$ cat src/rtl/mult_arbiter.sv
// Purpose: round-robin arbiter sharing one unsigned multiplier (fast_mult) among N requesters.
// Latency: request accepted at edge t, product registered at t+1, resp_valid high from edge t+2.
// Backpressure: holds RESP (and refuses new requests) until the owner asserts resp_ready.
//
// Ports:
//   clk, reset            single clock, synchronous active-high reset
//   req_valid/req_ready   per-requester request handshake (req_ready one-hot or zero)
//   req_lhs/req_rhs       packed operands, requester i in bits [i*WIDTH +: WIDTH]
//   resp_valid/resp_ready per-requester response handshake (resp_valid one-hot or zero)
//   resp_data             registered 2*WIDTH product, shared by all requesters
//   busy                  high while a transaction is in MUL or RESP

// Combinational unsigned multiplier: sum of shifted partial products.
module fast_mult #(
  parameter int WIDTH = 4
) (
  input  logic [WIDTH-1:0]   a,
  input  logic [WIDTH-1:0]   b,
  output logic [2*WIDTH-1:0] p
);

  logic [2*WIDTH-1:0] acc;

  always_comb begin
    acc = '0;
    for (int i = 0; i < WIDTH; i++) begin
      if (b[i]) begin
        acc = acc + ({{WIDTH{1'b0}}, a} << i);
      end
    end
    p = acc;
  end

endmodule

module mult_arbiter #(
  parameter int N     = 4,
  parameter int WIDTH = 4
) (
  input  logic                 clk,
  input  logic                 reset,
  input  logic [N-1:0]         req_valid,
  input  logic [N*WIDTH-1:0]   req_lhs,
  input  logic [N*WIDTH-1:0]   req_rhs,
  output logic [N-1:0]         req_ready,
  output logic [N-1:0]         resp_valid,
  input  logic [N-1:0]         resp_ready,
  output logic [2*WIDTH-1:0]   resp_data,
  output logic                 busy
);

  localparam int PW = $clog2(N);

  localparam logic [1:0] ST_IDLE = 2'd0;
  localparam logic [1:0] ST_MUL  = 2'd1;
  localparam logic [1:0] ST_RESP = 2'd2;

  typedef struct packed {
    logic [WIDTH-1:0] lhs;
    logic [WIDTH-1:0] rhs;
  } op_t;

  logic [1:0]         state_q, state_d;
  logic [PW-1:0]      rr_ptr_q, rr_ptr_d;
  logic [PW-1:0]      owner_q, owner_d;
  op_t                op_q, op_d;
  logic [2*WIDTH-1:0] resp_data_q, resp_data_d;

  logic               grant_vld;
  logic [PW-1:0]      grant_id;
  logic [PW:0]        cand;
  op_t                grant_op;
  logic [2*WIDTH-1:0] product;
  logic               accept;

  // Cyclic search starting at rr_ptr; cand carries one extra bit so the
  // wrap can be done by a single compare/subtract for any N.
  always_comb begin
    grant_vld = 1'b0;
    grant_id  = '0;
    cand      = '0;
    for (int k = 0; k < N; k++) begin
      cand = {1'b0, rr_ptr_q} + (PW+1)'(k);
      if (cand >= (PW+1)'(N)) begin
        cand = cand - (PW+1)'(N);
      end
      if (!grant_vld && req_valid[cand[PW-1:0]]) begin
        grant_vld = 1'b1;
        grant_id  = cand[PW-1:0];
      end
    end
  end

  always_comb begin
    grant_op.lhs = req_lhs[int'(grant_id)*WIDTH +: WIDTH];
    grant_op.rhs = req_rhs[int'(grant_id)*WIDTH +: WIDTH];
  end

  // Ready is only offered from IDLE and never while reset is asserted, so a
  // requester cannot believe it was accepted on a cycle that gets discarded.
  always_comb begin
    req_ready = '0;
    if (state_q == ST_IDLE && !reset && grant_vld) begin
      req_ready[grant_id] = 1'b1;
    end
  end

  assign accept = (state_q == ST_IDLE) && grant_vld && !reset;

  always_comb begin
    resp_valid = '0;
    if (state_q == ST_RESP) begin
      resp_valid[owner_q] = 1'b1;
    end
  end

  fast_mult #(.WIDTH(WIDTH)) u_fast_mult (
    .a (op_q.lhs),
    .b (op_q.rhs),
    .p (product)
  );

  always_comb begin
    state_d     = state_q;
    rr_ptr_d    = rr_ptr_q;
    owner_d     = owner_q;
    op_d        = op_q;
    resp_data_d = resp_data_q;
    case (state_q)
      ST_IDLE: begin
        if (accept) begin
          op_d    = grant_op;
          owner_d = grant_id;
          if (grant_id == PW'(N-1)) begin
            rr_ptr_d = '0;
          end else begin
            rr_ptr_d = grant_id + PW'(1);
          end
          state_d = ST_MUL;
        end
      end
      ST_MUL: begin
        resp_data_d = product;
        state_d     = ST_RESP;
      end
      ST_RESP: begin
        // Only the owner's resp_ready matters; resp_data stays put afterwards.
        if (resp_ready[owner_q]) begin
          state_d = ST_IDLE;
        end
      end
      default: begin
        state_d = ST_IDLE;
      end
    endcase
  end

  always_ff @(posedge clk) begin
    if (reset) begin
      state_q     <= ST_IDLE;
      rr_ptr_q    <= '0;
      owner_q     <= '0;
      op_q        <= '0;
      resp_data_q <= '0;
    end else begin
      state_q     <= state_d;
      rr_ptr_q    <= rr_ptr_d;
      owner_q     <= owner_d;
      op_q        <= op_d;
      resp_data_q <= resp_data_d;
    end
  end

  assign resp_data = resp_data_q;
  assign busy      = (state_q != ST_IDLE);

endmodule

$ cat config.mk
export PLATFORM = asap7
export DESIGN_NAME = mult_arbiter
export DESIGN_NICKNAME = d
export VERILOG_FILES = /design/src/rtl/mult_arbiter.sv
export SDC_FILE = /design/constraint.sdc
export NUM_CORES = 1
export LEC_CHECK = 0
export BUFFER_PORTS_ARGS = -buffer_cell BUFx2_ASAP7_75t_R
export CAP_MARGIN = 40
export CORE_MARGIN = 1.2
export CORE_UTILIZATION = 35
export CORNER = TC
export DETAILED_ROUTE_END_ITERATION = 12
export PLACE_DENSITY = 0.57
export REMOVE_ABC_BUFFERS = 1
export SYNTH_ARGS = -nofsm -noshare
export SYNTH_HDL_FRONTEND = slang
export SYNTH_HIERARCHICAL = 1
export SYNTH_MINIMUM_KEEP_SIZE = 0
export SYNTH_SLANG_ARGS = --single-unit
$ cat constraint.sdc
# times in ps, capacitances in fF
create_clock -name clk -period 950 [get_ports clk]
set_clock_uncertainty 5 [all_clocks]
set_input_delay 142.5 -clock clk [delete_from_list [all_inputs] [get_ports clk]]
set_output_delay 142.5 -clock clk [all_outputs]
set_load 1 [all_outputs]
# [Word level (Yosys, flattened, before mapping)]
# Cells that the tools add are included.
# W data, S select, Z words.
[word_totals] ff_bits=22 latch_bits=0 ramBits=0 mem_bits_ro=0 out_inout_bits=17 elab_cells=89 memories=0
[classes] n_addsub=11 n_mul=0 n_div=0 order_cmp=12 eq_ne=5 shifts=2 mux=36 bitwise=0 n_reduce_logical=17
[ops] cell="$shiftx A16 B5 Y4" count=2
[ops] cell="$mux W8" count=3
[ops] cell="$mux W2" count=11
[ops] cell="$lt A2 B3 Y1 const B" count=6
[ops] cell="$mux W4" count=3
[ops] cell="$mux W1" count=11
[ops] cell="$bmux W1 S2" count=5
[ops] cell="$ge A3 B3 Y1 const B" count=3
[ops] cell="$logic_and A1 B1 Y1" count=9
[ops] cell="$add A8 B5 Y8" count=1
[ops] cell="$add A8 B6 Y8" count=1
[ops] cell="$add A8 B7 Y8" count=1
[ops] cell="$sub A2 B1 Y2 const B" count=4
[ops] cell="$add A2 B2 Y3 const B" count=2
[ops] cell="$pmux W2 S3" count=1
[ops] cell="$demux W1 S2" count=2
[ops] cell="$eq A2 B2 Y1 const B" count=2
[ops] cell="$ge A2 B1 Y1 const B" count=2
[ops] cell="$logic_not A1 Y1" count=4
[ops] cell="$reduce_and A2 Y1" count=2
[ops] cell="$add A2 B1 Y3 const B" count=1
[ops] cell="$ge A2 B3 Y1 const B" count=1
[ops] cell="$add A2 B1 Y2 const B" count=1
[ops] cell="$eq A2 B1 Y1 const B" count=1
[ops] cell="other kinds (4)" count=4

# [Longest topological paths before layout]
# Gate-level depths: netlist of the first run.
[logic_depth] depth_word=19 ltp_mapped=17 ltp_nobuf=15

# [Hierarchy]
# Netlist of the first run, hierarchy kept.
[modules_own_cells] module="mult_arbiter" instances=1 cells_each=226 area_per_inst_um2=26.492 seq_area_each_um2=6.415
[modules_own_cells] module="fast_mult" instances=1 cells_each=93 area_per_inst_um2=9.390 seq_area_each_um2=0.000

# [Least setup slack after synthesis of the first run]
# No wires, ideal clock.
[synth_path] path_kind="reg2reg" startpoint="register op_q[5] in the netlist's numbering" endpoint="register resp_data_q[6] (netlist: resp_data[6])" setup_ps=20.2 t_arrival_ps=501.1 setup_slack_ps=423.7 path_stages_with_launch=18 path_buffers=2 cell_sequence="DFFHQNx1 > INVx1 > BUFx6f > AO21x1 > NAND2x1 > AO22x1 > AO32x1 > BUFx2 > FAx1 > XNOR2x2 > AND2x2 > XNOR2x2 > FAx1 > FAx1 > OR3x1 > NOR2x1 > AO221x1 > OA211x2"
[synth_between] elab_chain_len=7
[synth_lines] item="start: declaration" line="66" text="op_t op_q, op_d;"
[synth_lines] item="start signal: assignment" line="169" text="op_q <= op_d;"
[synth_lines] item="$mux W4" line="27" text="if (b[i]) begin"
[synth_lines] item="$add A8 B5 Y8" line="28" text="acc = acc + ({{WIDTH{1'b0}}, a} << i);"
[synth_lines] item="$mux W8" line="27"
[synth_lines] item="$add A8 B6 Y8" line="28"
[synth_lines] item="$mux W8" line="27"
[synth_lines] item="$add A8 B7 Y8" line="28"
[synth_lines] item="$mux W8 (*)" line="27"
[synth_lines] item="via product[6]" line="73" text="logic [2*WIDTH-1:0] product;"
[synth_lines] item="end signal: assignment" line="170" text="resp_data_q <= resp_data_d;"
[synth_lines] item="end: declaration" line="67" text="logic [2*WIDTH-1:0] resp_data_q, resp_data_d;"
# The timed path passes the listed nets; every way through them passes the cells marked *.
# A chain may end at the register's enable or synchronous reset.

# [Final worst setup path of the first run]
[layout_path] startpoint="input port req_valid[1]" endpoint="output port req_ready[2]"
[layout_between] elab_chain_len=17 elab_cells_between_ends=29 classes_between="order compare (2); mux (19); reduce/logical (8)"
[layout_lines] item="start: declaration" line="42" text="input logic [N-1:0] req_valid,"
[layout_lines] item="$bmux W1 S2" line="87" text="if (!grant_vld && req_valid[cand[PW-1:0]]) begin"
[layout_lines] item="$mux W1 (not written as such)" line="87"
[layout_lines] item="$mux W1" line="87"
[layout_lines] item="$logic_not A1 Y1" line="87"
[layout_lines] item="$logic_and A1 B1 Y1" line="87"
[layout_lines] item="$mux W1" line="87"
[layout_lines] item="$logic_not A1 Y1" line="87"
[layout_lines] item="$logic_and A1 B1 Y1" line="87"
[layout_lines] item="$mux W1" line="87"
[layout_lines] item="$logic_not A1 Y1" line="87"
[layout_lines] item="$logic_and A1 B1 Y1" line="87"
[layout_lines] item="$mux W2" line="87"
[layout_lines] item="$lt A2 B3 Y1 (not written as such) / $ge A2 B1 Y1 (equally long branches)" line="104" text="req_ready[grant_id] = 1'b1;"
[layout_lines] item="$logic_and A1 B1 Y1 (not written as such)" line="104"
[layout_lines] item="$mux W1 (not written as such)" line="104"
[layout_lines] item="$demux W1 S2" line="104"
[layout_lines] item="$mux W4 (*)" line="103" text="if (state_q == ST_IDLE && !reset && grant_vld) begin"
[layout_lines] item="end: declaration" line="45" text="output logic [N-1:0] req_ready,"
# Mark *: on every way between the ends. The rest lies on a longest branch, timed or not. The select of a mux whose other input is x is not followed.

==> impl_metrics.tcl, run 1 <==
set metrics [dict create \
    report.final.slew_viol_count 0 \
    dp_hpwl_um 653 \
    clock_tree.buffer_depth 2 \
    yosysWarnings 33 \
    hold_path.class "flip-flop to flip-flop" \
    cts_setup_buffers 0 \
    drc 0 \
    yosys-top-cells-count "OA211x2, INVx1, OA21x2" \
    number_of_global_route_vias_before_repair 2818 \
    fp-row-count 36 \
    overall_die_area_um2 157 \
    fin_nets 398 \
    timing.critical_path.cells "BUFx2, OR4x1, NAND3x2, INVx4, OA211x2, AND2x2, BUFx2" \
    synth_cell_type_count 36 \
    cts_hold_buffers 0 \
    switching_pwr_uw 46.7 \
    timing.fmax_mhz 1760 \
    filler_cells 516 \
    placed_cells_incl_taps 420 \
    htreeDepth 1 \
    critical-path-top-cell-by-count "BUFx2" \
    outcome "finished, final reports clean" \
    seq_power_share_pct 32.3 \
    share_of_total_power_in_the_clock_network_pct 11.5 \
    timing.reg2reg.setup_slack_ps 392 \
    routedLengthm2_um 342 \
    static-leakage-power_nw 35.4 \
    setup.worst_path.class "input port to primary output" \
    detailroute.wirelength.m3_um 393 \
    syn_avg_cell_area_um2 0.112 \
    hold_violation_total_from_the_final_report 0 \
    timing.critical_path.required_ps 803 \
    post-synth-top-area-cell "DFFHQNx1" \
    synth-seq-cells 22 \
    hold-path-cell-count 1 \
    max_fo_critical_path 18 \
    synthArstFlopShare_pct 0 \
    synth_cell_area_um2 35.9 \
    max-cap-violations 0 \
    cts.sinks 22 \
    initialDrtViolationCount 116 \
    yosysTopAreaCellShare_pct 17.9 \
    place.port_buffers 58 \
    dr_total_vias 3131 \
    switching_share_pct 40.1 \
    finish.cell_count_without_fillers 424 \
    timing.hold.worst_endpoint "rr_ptr_q[0]$_SDFFE_PP0P_" \
    crit-reg2reg-launch "op_q[5]$_SDFFE_PP0P_" \
    worst_setup_hold_path_clk_slew_ps 45 \
    vias_per_cell 7.38 \
    max_stage_delay_ps 71 \
    ir_drop_uv 735 \
    detailedRoute.firstPassIterationCount 4 \
    io-pin-count 59 \
    setup_repair_after_global_routing_missed_its_margin "no" \
    worst-slew-pin-transition_ps 153 \
    diodes 0 \
    area_growth_pct 11.2 \
    critical_path.endpoint_type "primary output" \
    worstPathArrival_ps 419 \
    ys_top_cells_by_area "DFFHQNx1, OA211x2, OA21x2, AND3x1, AND2x2" \
    initial_utilization_pct 36.8 \
    core-area_um2 97.6 \
    cp_top_family "simple AND/OR/NAND/NOR gates" \
    post_route_utilization_pct 40.9 \
    worstReg2RegEnd "resp_data[6]$_SDFFE_PP0P_" \
    worstSkewPairLatency_ps 51 \
    routedWlPerCell_um 2.01 \
    synth_top_flop_cell "DFFHQNx1" \
    total_global_routing_overflow 0 \
    drive_above_1_share_pct 51.4 \
    antenna_left 0 \
    grt_usage_pct 6.45 \
    grt_first_pass_wirelength_um 1330 \
    cp-start-kind "input port" \
    p_int_uw 69.6 \
    routed_wire_length_um 852 \
    worst_r2r_path_depth 15 \
    period_needed_ps 567 \
    fin_crit_sh_pct 59.7 \
    power_density_mw_per_mm2 2910 \
    route.top_layer_used "M5" \
    cts-resized-gates 0 \
    worst-path-buf-inv 3 \
    syn_inst 319 \
    pwr-share-comb_pct 56.2 \
    gp_routability_congestion 0.574 \
    slowest_stage "OR4x1" \
    cts_made_buffers 3 \
    grt_max_degree 22 \
    fp.dieW_um 12.5 \
    clk_root_buffer_cell "BUFx2" \
    hold_path.startpoint "rr_ptr_q[0]$_SDFFE_PP0P_" \
    finalSetupViolations 0 \
    yosysMostFrequentCell "OA211x2" \
    seq_area_frac_synth_pct 17.9 \
    timing.slew.headroom_pct 52.1 \
    wl_m4_um 93 \
    fin_total_pwr_uw 116 \
    fin_tns_setup_ps 0 \
    tritoncts "built" \
    die_height_um 12.5 \
]
## sequential cells by signal (all words and copies together), names as in the netlist
register,cells
op_q,8
owner_q,2
resp_data,8
rr_ptr_q,2
state_q,2
## cells in the final DEF, fill, tap and decap left out, drive strengths merged, types with 6 or more instances in the layout
master | synthesis | final
OA21 | 28 | 28
INV | 38 | 39
AO221 | 11 | 11
AOI21 | 6 | 6
OA211 | 48 | 48
NAND2 | 15 | 15
BUF | 29 | 61
AND3 | 28 | 28
AND2 | 21 | 21
NOR2 | 7 | 7
DFFHQN | 22 | 22
AO21 | 20 | 20
OA22 | 8 | 8
## worst max-delay path by stage
stage                                     end  cells after the start                 start  slack [ps]
floorplan           resp_data[6]$_SDFFE_PP0P_                     15  op_q[5]$_SDFFE_PP0P_         424
global placement                 req_ready[2]                      7          req_valid[1]         390
detailed placement               req_ready[3]                      7          req_valid[1]         386
CTS                              req_ready[3]                      7          req_valid[1]         386
global route        resp_data[6]$_SDFFE_PP0P_                     15  op_q[5]$_SDFFE_PP0P_         372
finish                           req_ready[2]                      7          req_valid[1]         383
## layer usage
| metal | up-vias | track usage (%) |
|---|---|---|
| M1 | 1223 | - |
| M7 | - | 0 |
| M6 | 0 | 0 |
| M2 | 1698 | 15.0 |
| M4 | 22 | 2.70 |
| M3 | 188 | 12.3 |
| M5 | 0 | 1.39 |
## power by group through the flow
stage	combinational, mW	sequential, mW	clock, mW
after global routing	0.0687	0.0380	0.0145
after global placement	0.0651	0.0389	0
after detailed placement	0.0652	0.0390	0
after floorplan	0.0531	0.0384	0
final	0.0653	0.0376	0.0134
after CTS	0.0654	0.0376	0.0138
## logic make-up (layout without fill, tap and decap cells)
family,Yosys count,after routing,synth area share (%)
buffers and inverters,67,100,12.0
and+or+nand+nor,85,85,21.9
xor gates and xnor gates,5,5,2.28
DFF,22,22,17.9
AOI/OAI and AO/OA,137,137,44.2
adders and majority gates,3,3,1.71
## final cells by class
class	instances	area, um^2	share of cell area, %
clock inverter	1	0.0729	0.183
timing repair buffer	58	4.23	10.6
clock buffer	3	0.219	0.548
multi-input combinational	230	25.2	63.0
sequential	22	6.42	16.1
tap	72	2.10	5.26
inverter	38	1.72	4.31
## through the flow
step,hold slack [ps],instance area [um^2],worst slack [ps]
final,77.5,39.9,383
after global routing,82.1,39.9,372
after CTS,77.4,39.9,386
after detailed placement,76.9,39.6,386
after global placement,78.3,39.6,390
after floorplan,69.1,33.3,424
(Power assumes the default switching activity.)
==> run 2: changes to the inputs <==
PLACE_DENSITY = 0.59   (was 0.57)
clock period = 500 ps   (was 950 ps; I/O delays follow)
==> impl_metrics.tcl, run 2 (same netlist as run 1, synthesis figures left out) <==
set metrics [dict create \
    critical_path.endpoint_type "flip-flop" \
    detailed_place.area_um2 40.6 \
    hold-worst-slack_ps 28.7 \
    hold-path-cell-count 2 \
    fp-row-count 36 \
    most_frequent_standard_cell_in_the_layout_excluding_fill_and_tap_cells "BUFx2" \
    drive_above_1_share_pct 53.8 \
    dp_worst_setup_slack_ps 7.75 \
    place.port_buffers 58 \
    hold_path.startpoint "reset" \
    fin_tns_setup_ps 0 \
    hold_path.class "input port to flip-flop" \
    hold_violation_total_from_the_final_report 0 \
    finish.cell_count_without_fillers 438 \
    grt_max_degree 22 \
    max_fo_critical_path 3 \
    timing.reg2reg.setup_slack_ps 17 \
    diodes 0 \
    report.final.slew_viol_count 0 \
    grt_usage_pct 6.39 \
    die_height_um 12.5 \
    dp_hpwl_um 657 \
    clk_root_buffer_cell "BUFx2" \
    power_density_mw_per_mm2 5520 \
    cts.sinks 22 \
    ir_drop_uv 1360 \
    io-pin-count 59 \
    worstReg2RegEnd "resp_data[6]$_SDFFE_PP0P_" \
    worst-slew-pin-transition_ps 107 \
    gp_routability_congestion 0.591 \
    worst_r2r_path_depth 15 \
    timing.slew.headroom_pct 66.6 \
    drc 0 \
    max-cap-violations 0 \
    fp.dieW_um 12.5 \
    placed_cells_incl_taps 431 \
    post-route-cell-area_um2 41.2 \
    worst_setup_hold_path_clk_slew_ps 43 \
    static-leakage-power_nw 37.9 \
    finalSetupViolations 0 \
    initialDrtViolationCount 119 \
    total_global_routing_overflow 0 \
    detailedRoute.firstPassIterationCount 4 \
    antenna_left 0 \
    setup.worst_path.class "flip-flop to flip-flop" \
    cts_hold_buffers 0 \
    timing.hold.worst_endpoint "rr_ptr_q[0]$_SDFFE_PP0P_" \
    fin_nets 412 \
    fin_total_pwr_uw 227 \
    fin_crit_sh_pct 96.6 \
    period_needed_ps 483 \
    dr_total_vias 3180 \
    overall_die_area_um2 157 \
    routed_wire_length_um 840 \
    initial_utilization_pct 36.8 \
    worstPathArrival_ps 516 \
    core-area_um2 97.6 \
    clock_tree.buffer_depth 2 \
    area_growth_pct 14.9 \
    timing.final.ws_setup_ps 16.9 \
    layout_common_cells "BUFx2, OA211x2, INVx1, OA21x2, AND3x1" \
    crit-reg2reg-launch "op_q[4]$_SDFFE_PP0P_" \
    timing.critical_path.required_ps 533 \
    routedWlPerCell_um 1.92 \
    cp-start-kind "flip-flop" \
    vias_per_cell 7.26 \
    tritoncts "built" \
    worstSkewPairLatency_ps 51 \
    post_route_utilization_pct 42.2 \
    cts_made_buffers 3 \
    outcome "finished, final reports clean" \
    grt_first_pass_wirelength_um 1340 \
    number_of_global_route_vias_before_repair 2890 \
    timing.fmax_mhz 2070 \
    htreeDepth 1 \
    setup_repair_after_global_routing_missed_its_margin "yes" \
]
==> run 2: what timing repair did <==
action / CTS / global route
endpoints found under the setup margin: 0 / 2
setup buffers: 0 / 3
gates resized for setup: 0 / 2
==> run 2: cell type report <==
cell class,instances,area (um^2)
Tap cell,72,2.10
Timing Repair Buffer,72,5.51
Multi-Input combinational cell,230,25.2
Clock inverter,1,0.0729
Fill cell,528,56.4
Inverter,38,1.75
Clock buffer,3,0.219
Sequential cell,22,6.42
==> run 2: worst max-delay path by stage <==
stage	slack (ps)	startpoint	to
after floorplan	-26	op_q[5]$_SDFFE_PP0P_	resp_data[6]$_SDFFE_PP0P_
after global placement	13	op_q[4]$_SDFFE_PP0P_	resp_data[7]$_SDFFE_PP0P_
after detailed placement	8	op_q[4]$_SDFFE_PP0P_	resp_data[7]$_SDFFE_PP0P_
after CTS	3	op_q[4]$_SDFFE_PP0P_	resp_data[7]$_SDFFE_PP0P_
after global routing	-4	op_q[4]$_SDFFE_PP0P_	resp_data[6]$_SDFFE_PP0P_
final	17	op_q[4]$_SDFFE_PP0P_	resp_data[6]$_SDFFE_PP0P_
==> run 2: routing by layer <==
| metal | part of all wire, % | global-route usage [%] | vias to the layer above | routed length [um] |
|---|---|---|---|---|
| M3 | 46 | 12.3 | 193 | 386 |
| M5 | 2.6 | 1.18 | 0 | 22 |
| M1 | - | - | 1250 | - |
| M6 | 0 | 0 | 0 | 0 |
| M4 | 12 | 2.80 | 22 | 99 |
| M7 | 0 | 0 | - | 0 |
| M2 | 40 | 14.8 | 1715 | 332 |
==> run 2: worst max-delay path, cell delays in order (launching register included) <==
cell and delay (ps):
DFFHQNx1 65, INVx2 12, AND2x2 24, AO21x1 21, AO22x1 25, AO32x1 36, FAx1 27, XNOR2x2 41
AND2x2 19, XNOR2x2 29, FAx1 38, FAx1 36, OR3x1 37, NOR2x1 10, AO221x1 19, OA211x2 26
==> run 2: power by group <==
| part | internal [mW] | total [mW] | switching [mW] |
|---|---|---|---|
| combinational | 0.0668 | 0.131 | 0.0644 |
| clock | 0.00710 | 0.0247 | 0.0176 |
| sequential | 0.0642 | 0.0715 | 0.00728 |
| total | 0.138 | 0.227 | 0.0893 |
==> run 3: changes to the inputs <==
CORE_MARGIN = 1   (was 1.2)
CORE_UTILIZATION = 51   (was 35)
PLACE_DENSITY = 0.79   (was 0.59)
==> impl_metrics.tcl, run 3 (same netlist as run 1, synthesis figures left out) <==
set metrics [dict create \
    power_density_mw_per_mm2 5550 \
    grt_usage_pct 8.51 \
    outcome "finished, final reports clean" \
    cp_top_family "compound AO/OA/AOI/OAI gates" \
    critical_path.endpoint_type "flip-flop" \
    worstSkewPairLatency_ps 50 \
    vias_per_cell 7.46 \
    cp-start-kind "flip-flop" \
    fp-row-count 30 \
    antenna_left 0 \
    tritoncts "built" \
    report.final.slew_viol_count 0 \
    place.port_buffers 58 \
    drc 0 \
    timing.fmax_mhz 2050 \
    max_fo_critical_path 4 \
    io-pin-count 59 \
    die_height_um 10.4 \
    gp_routability_congestion 0.578 \
    worst_r2r_path_depth 15 \
    ir_drop_uv 1440 \
    drive_above_1_share_pct 54.0 \
    initial_utilization_pct 53.3 \
    diodes 0 \
    clock_tree.buffer_depth 2 \
    routedWlPerCell_um 1.80 \
    slowest_stage "DFFHQNx1" \
    crit_startpoint "op_q[4]$_SDFFE_PP0P_" \
    htreeDepth 1 \
    cts.sinks 22 \
    area_growth_pct 13.5 \
    timing.critical_path.cells "INVx2, AND2x2, AO21x1, AO22x1, AO32x1, FAx1, XNOR2x2, AND2x2, XNOR2x2, FAx1, BUFx3, OR3x1, AO32x1, NAND2x2, OA211x2" \
    worst-path-buf-inv 2 \
    fin_nets 411 \
    filler_cells 379 \
    period_needed_ps 487 \
    worst_setup_hold_path_clk_slew_ps 40 \
    fp.dieW_um 10.4 \
    grt_first_pass_wirelength_um 1260 \
    worstPathArrival_ps 520 \
    hold-path-cell-count 2 \
    timing.critical_path.required_ps 533 \
    timing.slew.headroom_pct 65.8 \
    finalSetupViolations 0 \
    routed_wire_length_um 766 \
    cts_hold_buffers 0 \
    dr_total_vias 3169 \
    path_depth 15 \
    placed_cells_incl_taps 418 \
    gr-max-usage-layer "M2" \
    hold_violation_total_from_the_final_report 0 \
    overall_die_area_um2 108 \
    dp_hpwl_um 597 \
    grt_util_m3_pct 17.6 \
    hold_path.class "input port to flip-flop" \
    cts_made_buffers 3 \
    number_of_global_route_vias_before_repair 2919 \
    fin_tns_setup_ps 0 \
    layout_common_cells "BUFx2, OA211x2, INVx1, OA21x2, AND3x1" \
    most_frequent_standard_cell_in_the_layout_excluding_fill_and_tap_cells "BUFx2" \
    max-cap-violations 0 \
    max_stage_delay_ps 65 \
    fin_crit_sh_pct 97.3 \
    global_route.usage.m4_pct 2.83 \
    setup.worst_path.class "flip-flop to flip-flop" \
    fin_total_pwr_uw 226 \
    worst-slew-pin-transition_ps 109 \
    finish.cell_count_without_fillers 425 \
    grt_max_degree 22 \
    detailedRoute.firstPassIterationCount 4 \
    m2_usage_pct 18.7 \
    clk_root_buffer_cell "BUFx2" \
    initialDrtViolationCount 109 \
    core-area_um2 67.4 \
    crit-reg2reg-launch "op_q[4]$_SDFFE_PP0P_" \
    hold_path.startpoint "reset" \
    static-leakage-power_nw 37.6 \
    total_global_routing_overflow 0 \
]
[run 3: where the power goes]
group	internal, mW	switching (mW)	leakage, nW
clock	0.00710	0.0172	0.281
combinational	0.0661	0.0641	32.4
sequential	0.0642	0.00732	4.94
[run 3: final timing paths]
check	end	slack, ps
setup / recovery	resp_data[7]$_SDFFE_PP0P_	13
hold / removal	rr_ptr_q[0]$_SDFFE_PP0P_	31
setup reg to reg	resp_data[7]$_SDFFE_PP0P_	13
hold reg to reg	rr_ptr_q[0]$_SDFFE_PP0P_	77
[run 3: metrics by stage]
| stage | hold WS, ps | instance area (um^2) | utilization [%] | setup slack, ps |
|---|---|---|---|---|
| 2_1_floorplan | 65.7 | 33.3 | - | -26.2 |
| 3_3_place_gp | 76.2 | 40.1 | 59.6 | 10.2 |
| 3_5_place_dp | 76.6 | 40.1 | 59.6 | -3.75 |
| 4_1_cts | 30.7 | 40.5 | 60.2 | 1.74 |
| 5_1_grt | 30.0 | 40.7 | 60.5 | -0.607 |
| 6_report | 30.8 | 40.7 | 60.5 | 13.3 |
[run 3: what timing repair did]
item | CTS | global route
resized for setup | 1 | 2
pin swaps | 1 | 2
setup endpoints to repair | 1 | 2
setup buffers | 1 | 2
[run 3: layout make-up]
class | instances | area, um^2 | area share [%]
well taps | 60 | 1.75 | 4.29
repair buffers | 71 | 5.37 | 13.2
clock inverters | 1 | 0.0729 | 0.179
flip-flops and latches | 22 | 6.42 | 15.7
inverters | 38 | 1.75 | 4.29
multi-input cells | 230 | 25.2 | 61.8
clock buffers | 3 | 0.219 | 0.537
[run 3: metal layers]
| layer | vias up | routed length [um] |
|---|---|---|
| M1 | 1248 | - |
| M2 | 1635 | 268 |
| M3 | 263 | 377 |
| M4 | 23 | 99 |
| M5 | 0 | 20 |
| M6 | 0 | 0 |
| M7 | - | 0 |
